[src/rtl/pipe_hazard_ctrl_pkg.sv]
// Shared definitions for the pipeline hazard controller: forwarding selects,
// mult/div tracker state encoding and the forwarding-select helper.
package pipe_hazard_ctrl_pkg;

    localparam int unsigned REG_W = 5;
    localparam int unsigned FWD_W = 2;

    localparam logic [FWD_W-1:0] FWD_RF  = 2'b00;
    localparam logic [FWD_W-1:0] FWD_WB  = 2'b01;
    localparam logic [FWD_W-1:0] FWD_MEM = 2'b10;

    typedef enum logic {
        IDLE = 1'b0,
        BUSY = 1'b1
    } md_state_e;

    // Youngest producer wins; register 0 is hardwired and never forwarded.
    function automatic logic [FWD_W-1:0] fwd_sel(
        input logic             mem_reg_wr,
        input logic [REG_W-1:0] mem_dst,
        input logic             wb_reg_wr,
        input logic [REG_W-1:0] wb_dst,
        input logic [REG_W-1:0] src
    );
        logic [FWD_W-1:0] sel;
        sel = FWD_RF;
        if (mem_reg_wr && (mem_dst != '0) && (mem_dst == src)) begin
            sel = FWD_MEM;
        end else if (wb_reg_wr && (wb_dst != '0) && (wb_dst == src)) begin
            sel = FWD_WB;
        end
        return sel;
    endfunction

endpackage

[src/rtl/pipe_hazard_ctrl_md_busy_tracker.sv]
// Tracks an in-flight mult/div: counts down from issue until HI/LO are valid.
module md_busy_tracker
    import pipe_hazard_ctrl_pkg::*;
#(
    parameter int unsigned MD_LATENCY = 32,
    parameter int unsigned CNT_W      = 6
) (
    input  logic clk,
    input  logic rst_n,
    input  logic start,
    output logic busy,
    output logic done
);

    md_state_e        state;
    md_state_e        state_nxt;
    logic [CNT_W-1:0] cnt;
    logic [CNT_W-1:0] cnt_nxt;

    always_ff @(posedge clk or negedge rst_n) begin
        if (!rst_n) begin
            state <= IDLE;
            cnt   <= '0;
        end else begin
            state <= state_nxt;
            cnt   <= cnt_nxt;
        end
    end

    // A start seen while BUSY is ignored; the running count is never reloaded.
    always_comb begin
        state_nxt = state;
        cnt_nxt   = cnt;
        busy      = 1'b0;
        done      = 1'b0;
        case (state)
            IDLE: begin
                if (start) begin
                    state_nxt = BUSY;
                    cnt_nxt   = CNT_W'(MD_LATENCY - 1);
                end
            end
            BUSY: begin
                busy = 1'b1;
                if (cnt == CNT_W'(1)) begin
                    state_nxt = IDLE;
                    cnt_nxt   = '0;
                    done      = 1'b1;
                end else begin
                    cnt_nxt = cnt - CNT_W'(1);
                end
            end
            default: begin
                state_nxt = IDLE;
                cnt_nxt   = '0;
            end
        endcase
    end

endmodule

[src/rtl/pipe_hazard_ctrl.sv]
// Hazard controller beside decode: EX forwarding selects, load-use / HI-LO
// stalls, branch flush and mult/div busy tracking.
module pipe_hazard_ctrl
    import pipe_hazard_ctrl_pkg::*;
#(
    parameter int unsigned MD_LATENCY = 32,
    parameter int unsigned CNT_W      = 6
) (
    input  logic             clk,
    input  logic             reset,
    input  logic [REG_W-1:0] id_rs,
    input  logic [REG_W-1:0] id_rt,
    input  logic             id_uses_rt,
    input  logic             id_uses_hilo,
    input  logic             ex_valid,
    input  logic [REG_W-1:0] ex_rs,
    input  logic [REG_W-1:0] ex_rt,
    input  logic             ex_mem_to_reg,
    input  logic             ex_md_start,
    input  logic             ex_br_taken,
    input  logic             mem_reg_wr,
    input  logic [REG_W-1:0] mem_dst,
    input  logic             wb_reg_wr,
    input  logic [REG_W-1:0] wb_dst,
    output logic             stall_f,
    output logic             stall_d,
    output logic             flush_d,
    output logic             clr_ex,
    output logic [FWD_W-1:0] fwd_a,
    output logic [FWD_W-1:0] fwd_b,
    output logic             md_busy,
    output logic             md_done
);

    logic md_issue;
    logic trk_busy;
    logic trk_done;
    logic lu;
    logic hl;

    assign md_issue = ex_valid && ex_md_start;

    md_busy_tracker #(
        .MD_LATENCY (MD_LATENCY),
        .CNT_W      (CNT_W)
    ) u_md_busy_tracker (
        .clk   (clk),
        .rst_n (reset),
        .start (md_issue),
        .busy  (trk_busy),
        .done  (trk_done)
    );

    assign lu = ex_valid && ex_mem_to_reg && (ex_rt != '0) &&
                ((ex_rt == id_rs) || (id_uses_rt && (ex_rt == id_rt)));
    assign hl = id_uses_hilo && (trk_busy || md_issue);

    // Branch outranks stalls: the wrong-path ID instruction is being discarded.
    always_comb begin
        stall_f = 1'b0;
        stall_d = 1'b0;
        flush_d = 1'b0;
        clr_ex  = 1'b0;
        fwd_a   = FWD_RF;
        fwd_b   = FWD_RF;
        md_busy = 1'b0;
        md_done = 1'b0;
        if (reset) begin
            fwd_a   = fwd_sel(mem_reg_wr, mem_dst, wb_reg_wr, wb_dst, ex_rs);
            fwd_b   = fwd_sel(mem_reg_wr, mem_dst, wb_reg_wr, wb_dst, ex_rt);
            md_busy = trk_busy;
            md_done = trk_done;
            if (ex_br_taken) begin
                flush_d = 1'b1;
                clr_ex  = 1'b1;
            end else if (hl || lu) begin
                stall_f = 1'b1;
                stall_d = 1'b1;
                clr_ex  = 1'b1;
            end
        end
    end

endmodule

[config.mk]
export PLATFORM = ihp-sg13g2
export DESIGN_NAME = pipe_hazard_ctrl
export DESIGN_NICKNAME = d
export VERILOG_FILES = /design/src/rtl/pipe_hazard_ctrl_pkg.sv /design/src/rtl/pipe_hazard_ctrl_md_busy_tracker.sv /design/src/rtl/pipe_hazard_ctrl.sv
export SDC_FILE = /design/constraint.sdc
export NUM_CORES = 1
export LEC_CHECK = 0
export CORE_AREA = 24 24 88 91
export DETAILED_ROUTE_END_ITERATION = 10
export DIE_AREA = 0 0 112 115
export DONT_BUFFER_PORTS = 1
export SYNTH_ARGS = -nofsm -noshare
export SYNTH_HDL_FRONTEND = slang
export SYNTH_SLANG_ARGS = --single-unit
[constraint.sdc]
create_clock -name clk -period 1 [get_ports clk]
set_input_delay 0.05 -clock clk [delete_from_list [all_inputs] [get_ports clk]]
set_output_delay 0.05 -clock clk [all_outputs]
set_load 0.05 [all_outputs]
**Yosys cells after proc, flatten, opt, wreduce, memory -nomap -nowiden**

Cells that the tools add are included.

- Add/subtract/negate cells: 1
- Multiply operators: 0
- Div/mod/pow operators: 0
- Magnitude comparators: 0
- Eq/ne operators: 8
- Shifts and indexed selects: 0
- Mux-type cells: 24
- Bitwise gates (word level): 1
- Reduce and logical (&&, ||, !) cells: 18

Operators with widths:

| operator | number |
|---|---|
| 5-bit equality test | 6 |
| 1-bit two-way mux | 16 |
| 5-bit nonzero test | 3 |
| 1-bit logical AND | 12 |
| 6-bit two-way mux | 2 |
| 6-bit one-hot mux with 2 select lines | 1 |
| 2-bit two-way mux | 4 |
| 6-bit by 1-bit equality test with 1-bit output, second input constant | 1 |
| 6-bit by 1-bit subtractor with 6-bit output, second input constant | 1 |
| 1-bit logical OR | 3 |
| 2-bit inequality test, second input constant | 1 |
| 1-bit one-hot mux with 2 select lines | 1 |
| 1-bit inverter | 1 |

- Register bits after elaboration: 7
- Bits in latches: 0
- Bits in writable memories: 0
- ROM bits: 0
- Output and inout bits: 10
- Word-level logic and storage cells: 54
- Memories kept: 0

**Logic depth before layout (Yosys ltp)**

Gate-level depths: netlist of the first run.

- Word-level depth: 8
- Gate-level depth with buffers: 6

**Modules after synthesis**

A second synthesis of the first run with hierarchy kept.

- Cell total of the unflattened synthesis: 107
- Area total of the unflattened synthesis: 1435.1 sq um

Modules (own cells, without submodules):

| module | instances | cells an instance | area an instance (sq um) | seq. area each (sq um) |
|---|---|---|---|---|
| pipe_hazard_ctrl | 1 | 70 | 800.1 | 0.0 |
| md_busy_tracker | 1 | 37 | 635.0 | 342.9 |

**Worst setup path before layout of the first run**

No wires, ideal clock.

- Path kind: reg-to-output
- From: register u_md_busy_tracker.state
- To: output md_done
- Data arrival time: 1.145 ns
- Required time: 0.950 ns
- Setup slack: -0.195 ns
- Stages on the path, launching flop included: 5
- Path buffers: 1
- Cell sequence: dfrbpq_1 > buf_8 > nand2b_2 > or4_1 > nor4_1

- Longest elaborated chain between the ends: 2

RTL lines:

| what | RTL line | RTL |
|---|---|---|
| start: declaration | pipe_hazard_ctrl_md_busy_tracker.sv:15 | `md_state_e state;` |
| start signal: assignment | pipe_hazard_ctrl_md_busy_tracker.sv:25 | `state <= state_nxt;` |
| 1-bit two-way mux | pipe_hazard_ctrl_md_busy_tracker.sv:36 | `case (state)` |
| 1-bit two-way mux | pipe_hazard_ctrl.sv:68 | `if (reset) begin` |
| end: declaration | pipe_hazard_ctrl.sv:32 | `output logic md_done` |

Every way passes these cells.

**Worst setup path in the final report of the first run**

- From: register u_md_busy_tracker.cnt[3]
- To: output md_done

- Longest elaborated chain between the ends: 4

RTL lines:

| what | RTL line | RTL |
|---|---|---|
| start: declaration | pipe_hazard_ctrl_md_busy_tracker.sv:17 | `logic [CNT_W-1:0] cnt;` |
| start signal: assignment | pipe_hazard_ctrl_md_busy_tracker.sv:26 | `cnt <= cnt_nxt;` |
| 6-bit by 1-bit equality test with 1-bit output | pipe_hazard_ctrl_md_busy_tracker.sv:45 | `if (cnt == CNT_W'(1)) begin` |
| 1-bit two-way mux | pipe_hazard_ctrl_md_busy_tracker.sv:45 |  |
| 1-bit two-way mux | pipe_hazard_ctrl_md_busy_tracker.sv:36 |  |
| 1-bit two-way mux | pipe_hazard_ctrl.sv:68 |  |

Every way passes these cells.

==> results.yml, run 1 <==
pwr:
  switching_share: 0.332
  pwr-share-clk: 0.099
  p_seq_frac: 0.514
  power_frac_comb: 0.387
  max-vdd-ir-drop_uv: 3560
  internal_power_w: 0.000860
  power_leakage_nw: 163
  power_switching_w: 0.000427
  power_density_nw_per_um2: 808
worst_setup_path:
  critPathSlowestCell: "or4_1"
  end_kind: "output pin"
  crit_start: "u_md_busy_tracker.cnt[3]"
  critPathLaunchType: "register"
  critPathTopFamily: "simple AND/OR/NAND/NOR gates"
  crit_buf_inv: 1
  critPathMaxFanout: 4
  path_class: "reg -> out"
  reg2reg_from: "u_md_busy_tracker.cnt[3]"
  path_cells: "nand2b_2, or4_1, nor4_2, buf_8"
  critPathMaxStageDelay_ns: 0.22
  arrival_ns: 0.93
  required_ns: 0.95
cells_and_area:
  instances_no_fill: 121
  fillers: 269
  fin_nets: 162
  antenna_cells: 0
  syn2layout_area_growth_pct: 9.48
  layout-drive-gt1-share: 0.107
  final_cell_area_um2: 1590
drt:
  drt_pass1_iterations: 4
  wl_per_cell_um: 33.1
  vias: 755
  metal4_length_um: 63
  drtIter0Drc: 35
  drt-metal2-wl_um: 1940
  via_per_inst: 6.24
  drc: 0
  routed_wl_um: 4010
  routed-wl-metal3_um: 2010
  ant_nets: 0
synth:
  synth-main-ff-cell: "dfrbpq_1"
  synth.avg_cell_area_um2: 13.5
  synthDistinctLibCells: 21
  synth_area_um2: 1460
  yosys_warnings: 1
  synth_top_cell_by_area: "dfrbpq_1"
  synth_common_cells: "xor2_1, o21ai_1, xnor2_1, dfrbpq_1, nand3_1"
  synth-seq-cells: 7
  synth.area.top_cells: "dfrbpq_1, xor2_1, xnor2_1, o21ai_1, nor4_1"
  synth_top_area_frac: 0.236
  synth.most_common_cell: "xor2_1"
  synth_nets: 148
  synthCells: 108
  ys_seq_area_frac: 0.236
floorplanning:
  die_w_um: 112
  taps: 0
  io_pins: 50
  initial_utilization: 0.355
  die_h_um: 115
  row_count: 17
  die_area_um2: 12900
  coreArea_um2: 4100
clock_network:
  clkLatencyLatePin_ns: 0.15
  root_buffer: "buf_2"
  cts_tree: "done"
  htree_levels: 1
  clkTransAtPathRegs_ns: 0.04
  cts_buffers: 3
  cts.sinks: 7
  clockBufferDepth: 2
grt:
  grt_pass1_vias: 786
  grt_pass1_wl_um: 5790
  track_usage: 0.0430
  antenna_found_initial: 0
  grt_max_degree: 11
  grt_overflow: 0
sta:
  fin_setup_tns_ns: 0
  rsz0062_at_grt: "yes"
  drv_fanout: 0
  whs_ns: 0.106
  skew_ns: 0.00631
  setup_viol: 0
  period_needed_ns: 0.982
  slew_headroom: 0.905
  worst_pin_slew_ns: 0.238
  finalCritPeriodShare: 0.982
  fmax_ghz: 1.02
  hold_viol: 0
  finalMaxSlewViolations: 0
place:
  placed_area_um2: 1510
  dpl.hpwl_um: 3400
  port_buffers: 0
  place_inst: 114
  gp_congestion: 0.615
min_path:
  hp-start: "ex_valid"
  min_path_type: "in -> reg"
run:
  max-cap-violations: 0
outcome:
  status: "complete, no violations"
[area by class of cell]
cell class / count / area [µm²] / area share
timing repair buffer: 12 / 143 / 0.0900
inverter: 6 / 32.7 / 0.0205
multi-input combinational: 92 / 1040 / 0.653
clock inverter: 1 / 5.44 / 0.00342
clock buffer: 3 / 27.2 / 0.0171
sequential: 7 / 345 / 0.216
[stage by stage]
stage / utilization / power [W] / worst slack, ns
after floorplan: - / 0.00111 / -0.146
after global placement: 0.367 / 0.00112 / 0.195
after detailed placement: 0.367 / 0.00114 / 0.151
after CTS: 0.387 / 0.00128 / 0.00378
after global routing: 0.388 / 0.00137 / -0.0446
final: 0.388 / 0.00129 / 0.0176
[power groups by stage]
stage | clock network, W | logic (W) | registers (W)
after CTS | 0.000132 | 0.000494 | 0.000656
after global routing | 0.000144 | 0.000551 | 0.000675
final | 0.000128 | 0.000498 | 0.000661
after floorplan | 0 | 0.000464 | 0.000641
after detailed placement | 0 | 0.000487 | 0.000657
after global placement | 0 | 0.000463 | 0.000658
[metal layers]
| metal | GRT usage | vias up | share of wire |
|---|---|---|---|
| Metal5 | 0 | - | 0 |
| Metal4 | 0.000770 | 0 | 0.016 |
| Metal3 | 0.0759 | 12 | 0.50 |
| Metal2 | 0.0982 | 341 | 0.48 |
| Metal1 | - | 402 | - |
[worst reg2reg max path, stage delays in order (launching register included)]
cell and delay (ns):
dfrbpq_2 0.20, nand2b_2 0.11, or4_1 0.22, or3_1 0.16, o21ai_1 0.04
[cell families (layout without fill, tap and decap cells)]
| group | Yosys count | in the layout | synth area share |
|---|---|---|---|
| DFF | 7 | 7 | 0.236 |
| AOI/OAI and AO/OA | 19 | 19 | 0.123 |
| and+or+nand+nor | 42 | 42 | 0.272 |
| xor gates and xnor gates | 31 | 31 | 0.309 |
| buffers and inverters | 9 | 22 | 0.0599 |
[final timing paths]
kind                                             to  slack [ns]  depth (start not counted)
setup / recovery                            md_done        0.02                          4
setup reg to reg           u_md_busy_tracker.cnt[5]        0.16                          4
max in group asynchronous  u_md_busy_tracker.cnt[2]        0.52                          1
hold reg to reg            u_md_busy_tracker.cnt[3]        0.30                          1
min in group asynchronous  u_md_busy_tracker.cnt[3]        0.40                          1
hold / removal              u_md_busy_tracker.state        0.11                          2
[state kept, by name, summed over array words and instances (netlist names)]
signal	count
u_md_busy_tracker.state	1
u_md_busy_tracker.cnt	6
[cell usage in the layout (no fill, tap or decap)]
cell type      instances
or4_1                  2
o21ai_1               12
nor4_2                 1
a22oi_1                2
nand2b_2               1
buf_8                  1
or3_1                  1
buf_4                  1
and2_1                 5
buf_2                  6
nor3_1                 6
buf_1                  4
or3_2                  1
a21oi_1                4
nand3_1                7
nor2_1                 6
nand2_1                5
dfrbpq_2               1
nand2_2                1
dlygate4sd3_1          3
xnor2_1               11
a21o_1                 1
inv_1                  7
xor2_1                20
dfrbpq_1               6
nor4_1                 5
nand2b_1               1
[what timing repair did]
action                                 4_1_cts  5_1_grt
endpoints found under the hold margin        4        0
hold buffers                                 3        0
setup buffers                                0        0
setup endpoints to repair                    0        4
gates resized for setup                      0        2
(Power assumes the default switching activity.)
==> inputs of run 2 (changes only) <==
--- a/config.mk
+++ b/config.mk
@@ -5,9 +5,9 @@
 export SDC_FILE = /design/constraint.sdc
 export NUM_CORES = 1
 export LEC_CHECK = 0
-export CORE_AREA = 24 24 88 91
+export CORE_AREA = 24 24 95 98
 export DETAILED_ROUTE_END_ITERATION = 10
-export DIE_AREA = 0 0 112 115
+export DIE_AREA = 0 0 119 122
 export DONT_BUFFER_PORTS = 1
 export SYNTH_ARGS = -nofsm -noshare
 export SYNTH_HDL_FRONTEND = slang
==> results.yml, run 2 (synthesis results as in run 1) <==
outcome:
  status: "complete, no violations"
cells_and_area:
  top_register: "u_md_busy_tracker.cnt"
  layout-drive-gt1-share: 0.114
  largest_reg_flops: 6
  fin_nets: 164
  antenna_cells: 0
  final_common_cell: "xor2_1"
  largestRegisters: "u_md_busy_tracker.cnt x6, u_md_busy_tracker.state x1"
  finish.utilization: 0.337
  final_cell_area_um2: 1620
  mostFrequentLayoutCells: "xor2_1, o21ai_1, xnor2_1"
  syn2layout_area_growth_pct: 11.1
floorplanning:
  die_w_um: 119
  initial_utilization: 0.303
  die_h_um: 122
  row_count: 18
  die_area_um2: 14500
  io_pins: 50
  coreArea_um2: 4800
  taps: 0
drt:
  routed_wl_um: 4100
  ant_nets: 0
  via_per_inst: 6.18
  drc: 0
  vias: 760
  drtIter0Drc: 22
  wl_per_cell_um: 33.3
  drt_pass1_iterations: 4
clock_network:
  clockBufferDepth: 2
  root_buffer: "buf_4"
  cts.sinks: 7
  clkTransAtPathRegs_ns: 0.04
  cts_tree: "done"
  htree_levels: 1
  cts_buffers: 3
  clkLatencyLatePin_ns: 0.16
place:
  pre_cts_slack_ns: 0.155
  port_buffers: 0
  placed_area_um2: 1490
  gp_congestion: 0.656
  dpl.hpwl_um: 3430
grt:
  grt_max_degree: 9
  grt_overflow: 0
  track_usage: 0.0388
  grt_pass1_wl_um: 5860
  antenna_found_initial: 0
  grt_pass1_vias: 746
worst_setup_path:
  crit_start: "u_md_busy_tracker.cnt[3]"
  path_cells: "nand2b_2, or4_1, nor4_2, buf_8"
  required_ns: 0.95
  end_kind: "output pin"
  arrival_ns: 0.92
  reg2reg_from: "u_md_busy_tracker.cnt[3]"
  critPathLaunchType: "register"
  path_class: "reg -> out"
  critPathSlowestCell: "or4_1"
  critPathMaxStageDelay_ns: 0.20
  worstRegToRegCells: 5
  critPathMaxFanout: 4
sta:
  setup_viol: 0
  fmax_ghz: 1.03
  slew_headroom: 0.910
  finalMaxSlewViolations: 0
  fin_setup_tns_ns: 0
  skew_ns: 0.000909
  hold_viol: 0
  period_needed_ns: 0.974
  fin_ws_ns: 0.0260
  finalCritPeriodShare: 0.974
  worst_pin_slew_ns: 0.226
  rsz0062_at_grt: "yes"
  drv_fanout: 0
pwr:
  power_density_nw_per_um2: 852
  power_leakage_nw: 201
  max-vdd-ir-drop_uv: 7930
min_path:
  holdPathStages: 2
  hp-start: "ex_valid"
  min_path_type: "in -> reg"
run:
  max-cap-violations: 0
==> run 2: changes by cell type in the layout (fill, tap and decap cells not counted) <==
cell           before  now
buf_1               4    8
buf_2               6    3
buf_4               1    3
dlygate4sd3_1       3    1
buf_8               1    2
dfrbpq_1            6    5
dfrbpq_2            1    2
==> run 2: final timing paths <==
check,endpoint,slack [ns]
worst max-delay path,md_done,0.03
worst min-delay path,u_md_busy_tracker.state,0.1
worst max register to register,u_md_busy_tracker.cnt[5],0.13
worst min register to register,u_md_busy_tracker.cnt[4],0.31
max in group asynchronous,u_md_busy_tracker.cnt[1],0.44
min in group asynchronous,u_md_busy_tracker.cnt[3],0.53
==> run 2: power breakdown <==
part	switching, W	internal (W)	total (W)
registers	0.0000823	0.000587	0.000669
logic	0.000288	0.000234	0.000523
clock network	0.0000723	0.000113	0.000185
total	0.000443	0.000934	0.00138
==> run 2: per-stage QoR <==
step,std cells,total power (W),hold slack [ns]
6_report,123,0.00138,0.0961
5_1_grt,123,0.00146,0.112
4_1_cts,119,0.00134,0.0902
3_5_place_dp,114,0.00114,0.154
3_3_place_gp,114,0.00112,0.155
2_1_floorplan,108,0.00111,0.147
==> run 2: worst max-delay path, delay by kind of cell, from the launching register on <==
kind,cells,cell delay (ns)
flops,1,0.19
buf+inv,1,0.13
simple gates,3,0.43
==> run 2: layer usage <==
layer / vias up / wire length (µm) / track usage
Metal5: - / 0 / 0
Metal3: 15 / 2080 / 0.0711
Metal2: 341 / 1960 / 0.0855
Metal1: 404 / - / -
Metal4: 0 / 56 / 0
==> run 2: timing repair <==
item	4_1_cts	5_1_grt
hold buffers	1	0
hold endpoints to repair	7	0
setup buffers	0	4
gates resized for setup	4	2
endpoints found under the setup margin	3	4
pin swaps	0	0
==> run 2: final cells by class <==
class | instances | area (µm²)
clock buffers | 3 | 43.5
inverters | 6 | 32.7
multi-input cells | 92 | 1040
flip-flops and latches | 7 | 347
fillers | 345 | 3180
clock inverters | 1 | 5.44
repair buffers | 14 | 149
==> inputs of run 3 (changes only) <==
--- a/config.mk
+++ b/config.mk
@@ -5,10 +5,15 @@
 export SDC_FILE = /design/constraint.sdc
 export NUM_CORES = 1
 export LEC_CHECK = 0
+export CELL_PAD_IN_SITES_DETAIL_PLACEMENT = 0
+export CELL_PAD_IN_SITES_GLOBAL_PLACEMENT = 1
 export CORE_AREA = 24 24 95 98
+export CTS_BUF_LIST = sg13g2_buf_4 sg13g2_buf_8 sg13g2_buf_16
 export DETAILED_ROUTE_END_ITERATION = 10
 export DIE_AREA = 0 0 119 122
 export DONT_BUFFER_PORTS = 1
+export PLACE_DENSITY_LB_ADDON = 0.1
+export SKIP_CTS_REPAIR_TIMING = 1
 export SYNTH_ARGS = -nofsm -noshare
 export SYNTH_HDL_FRONTEND = slang
 export SYNTH_SLANG_ARGS = --single-unit
==> results.yml, run 3 (synthesis results as in run 1) <==
pwr:
  p_seq_frac: 0.486
  power_leakage_nw: 203
  power_switching_w: 0.000434
  pwr-share-clk: 0.134
  switching_share: 0.318
  power_density_nw_per_um2: 847
  max-vdd-ir-drop_uv: 1100
  internal_power_w: 0.000930
  power_frac_comb: 0.380
cells_and_area:
  largestRegisters: "u_md_busy_tracker.cnt x6, u_md_busy_tracker.state x1"
  largest_reg_flops: 6
  top_register: "u_md_busy_tracker.cnt"
  final_common_cell: "xor2_1"
  fin_nets: 163
  fillers: 334
  final_cell_area_um2: 1610
  instances_no_fill: 122
  finish.utilization: 0.336
  layout-drive-gt1-share: 0.123
  mostFrequentLayoutCells: "xor2_1, o21ai_1, xnor2_1"
  syn2layout_area_growth_pct: 10.7
  antenna_cells: 0
worst_setup_path:
  rrSetupSlack_ns: 0.14
  worstRegToRegCells: 5
  required_ns: 0.95
  arrival_ns: 0.91
  critPathMaxFanout: 3
  critPathSlowestCell: "or4_1"
  end_kind: "output pin"
  critPathMaxStageDelay_ns: 0.20
  path_cells: "nand2b_2, or4_1, nor4_2, buf_8"
  reg2reg_from: "u_md_busy_tracker.cnt[3]"
  path_class: "reg -> out"
  timing.rr.end: "u_md_busy_tracker.cnt[5]"
  critPathLaunchType: "register"
min_path:
  min_path_type: "in -> reg"
  hold_end: "u_md_busy_tracker.state"
  hp-start: "ex_valid"
  holdPathStages: 2
drt:
  vias: 767
  metal4_length_um: 52
  drc: 0
  routed_wl_um: 3920
  drtIter0Drc: 46
  drt_pass1_iterations: 4
  routed-wl-metal3_um: 1650
  wl_per_cell_um: 32.2
  ant_nets: 0
  via_per_inst: 6.29
  drt-metal2-wl_um: 2220
clock_network:
  cts.sinks: 7
  root_buffer: "buf_4"
  cts_tree: "done"
  htree_levels: 1
  clkTransAtPathRegs_ns: 0.04
  cts_buffers: 3
  clkLatencyLatePin_ns: 0.16
  clockBufferDepth: 2
sta:
  finalMaxSlewViolations: 0
  hold_viol: 0
  fmax_ghz: 1.04
  period_needed_ns: 0.959
  drv_fanout: 0
  setup_viol: 0
  worst_pin_slew_ns: 0.237
  slew_headroom: 0.905
  finalCritPeriodShare: 0.959
  rsz0062_at_grt: "no"
  skew_ns: 0.00228
grt:
  antenna_found_initial: 0
  grt_overflow: 0
  grt_pass1_vias: 778
  grt_pass1_wl_um: 5590
  track_usage: 0.0370
  grt_max_degree: 15
place:
  dpl.hpwl_um: 3400
  place_inst: 114
  gp_congestion: 0.593
  port_buffers: 0
  placed_area_um2: 1510
floorplanning:
  io_pins: 50
  taps: 0
  row_count: 18
  die_w_um: 119
  die_h_um: 122
  die_area_um2: 14500
  initial_utilization: 0.303
  coreArea_um2: 4800
run:
  max-cap-violations: 0
outcome:
  status: "complete, no violations"
[run 3: cell types whose count changed in the layout (fill, tap and decap cells not counted)]
cell	before	now
buf_1	8	6
buf_2	3	4
[run 3: how the worst max path moves through the flow]
stage	start	to	slack [ns]	cells past startpoint
6_report	u_md_busy_tracker.cnt[3]	md_done	0.04	4
3_3_place_gp	u_md_busy_tracker.cnt[3]	u_md_busy_tracker.cnt[5]	0.16	4
5_1_grt	u_md_busy_tracker.cnt[3]	md_done	0.0009	4
4_1_cts	u_md_busy_tracker.cnt[3]	md_done	-0.02	4
2_1_floorplan	ex_rt[0]	stall_f	-0.15	5
3_5_place_dp	u_md_busy_tracker.cnt[3]	md_done	0.17	4
[run 3: area by class of cell]
type / instances / area, µm² / area share
Inverter: 6 / 32.7 / 0.0203
Timing Repair Buffer: 13 / 143 / 0.0890
Clock buffer: 3 / 43.5 / 0.0270
Multi-Input combinational cell: 92 / 1040 / 0.645
Clock inverter: 1 / 5.44 / 0.00338
Sequential cell: 7 / 347 / 0.215
[run 3: critical path, delay by kind of cell, from the launching register on]
kind          cells  cell delay [ns]
buf+inv           1             0.13
simple gates      3             0.43
flops             1             0.18
[run 3: routing by layer]
layer,up-vias,share of wire,GRT usage
Metal1,404,-,-
Metal2,347,0.57,0.0972
Metal3,16,0.42,0.0565
Metal4,0,0.013,0
Metal5,-,0,0
[run 3: stage by stage]
step	hold WS (ns)	setup WS, ns	power [W]	TNS [ns]
floorplan	0.147	-0.146	0.00111	-0.146
detailed placement	0.157	0.165	0.00114	0
global route	0.117	0.000934	0.00144	0
global placement	0.157	0.161	0.00114	0
finish	0.107	0.0414	0.00136	0
CTS	-0.0135	-0.0174	0.00132	-0.0174
[run 3: power by group through the flow]
stage | combinational, W | sequential, W | clock, W
final | 0.000518 | 0.000664 | 0.000183
after global placement | 0.000480 | 0.000663 | 0
after detailed placement | 0.000468 | 0.000667 | 0
after global routing | 0.000565 | 0.000676 | 0.000199
after CTS | 0.000474 | 0.000662 | 0.000187
after floorplan | 0.000464 | 0.000641 | 0
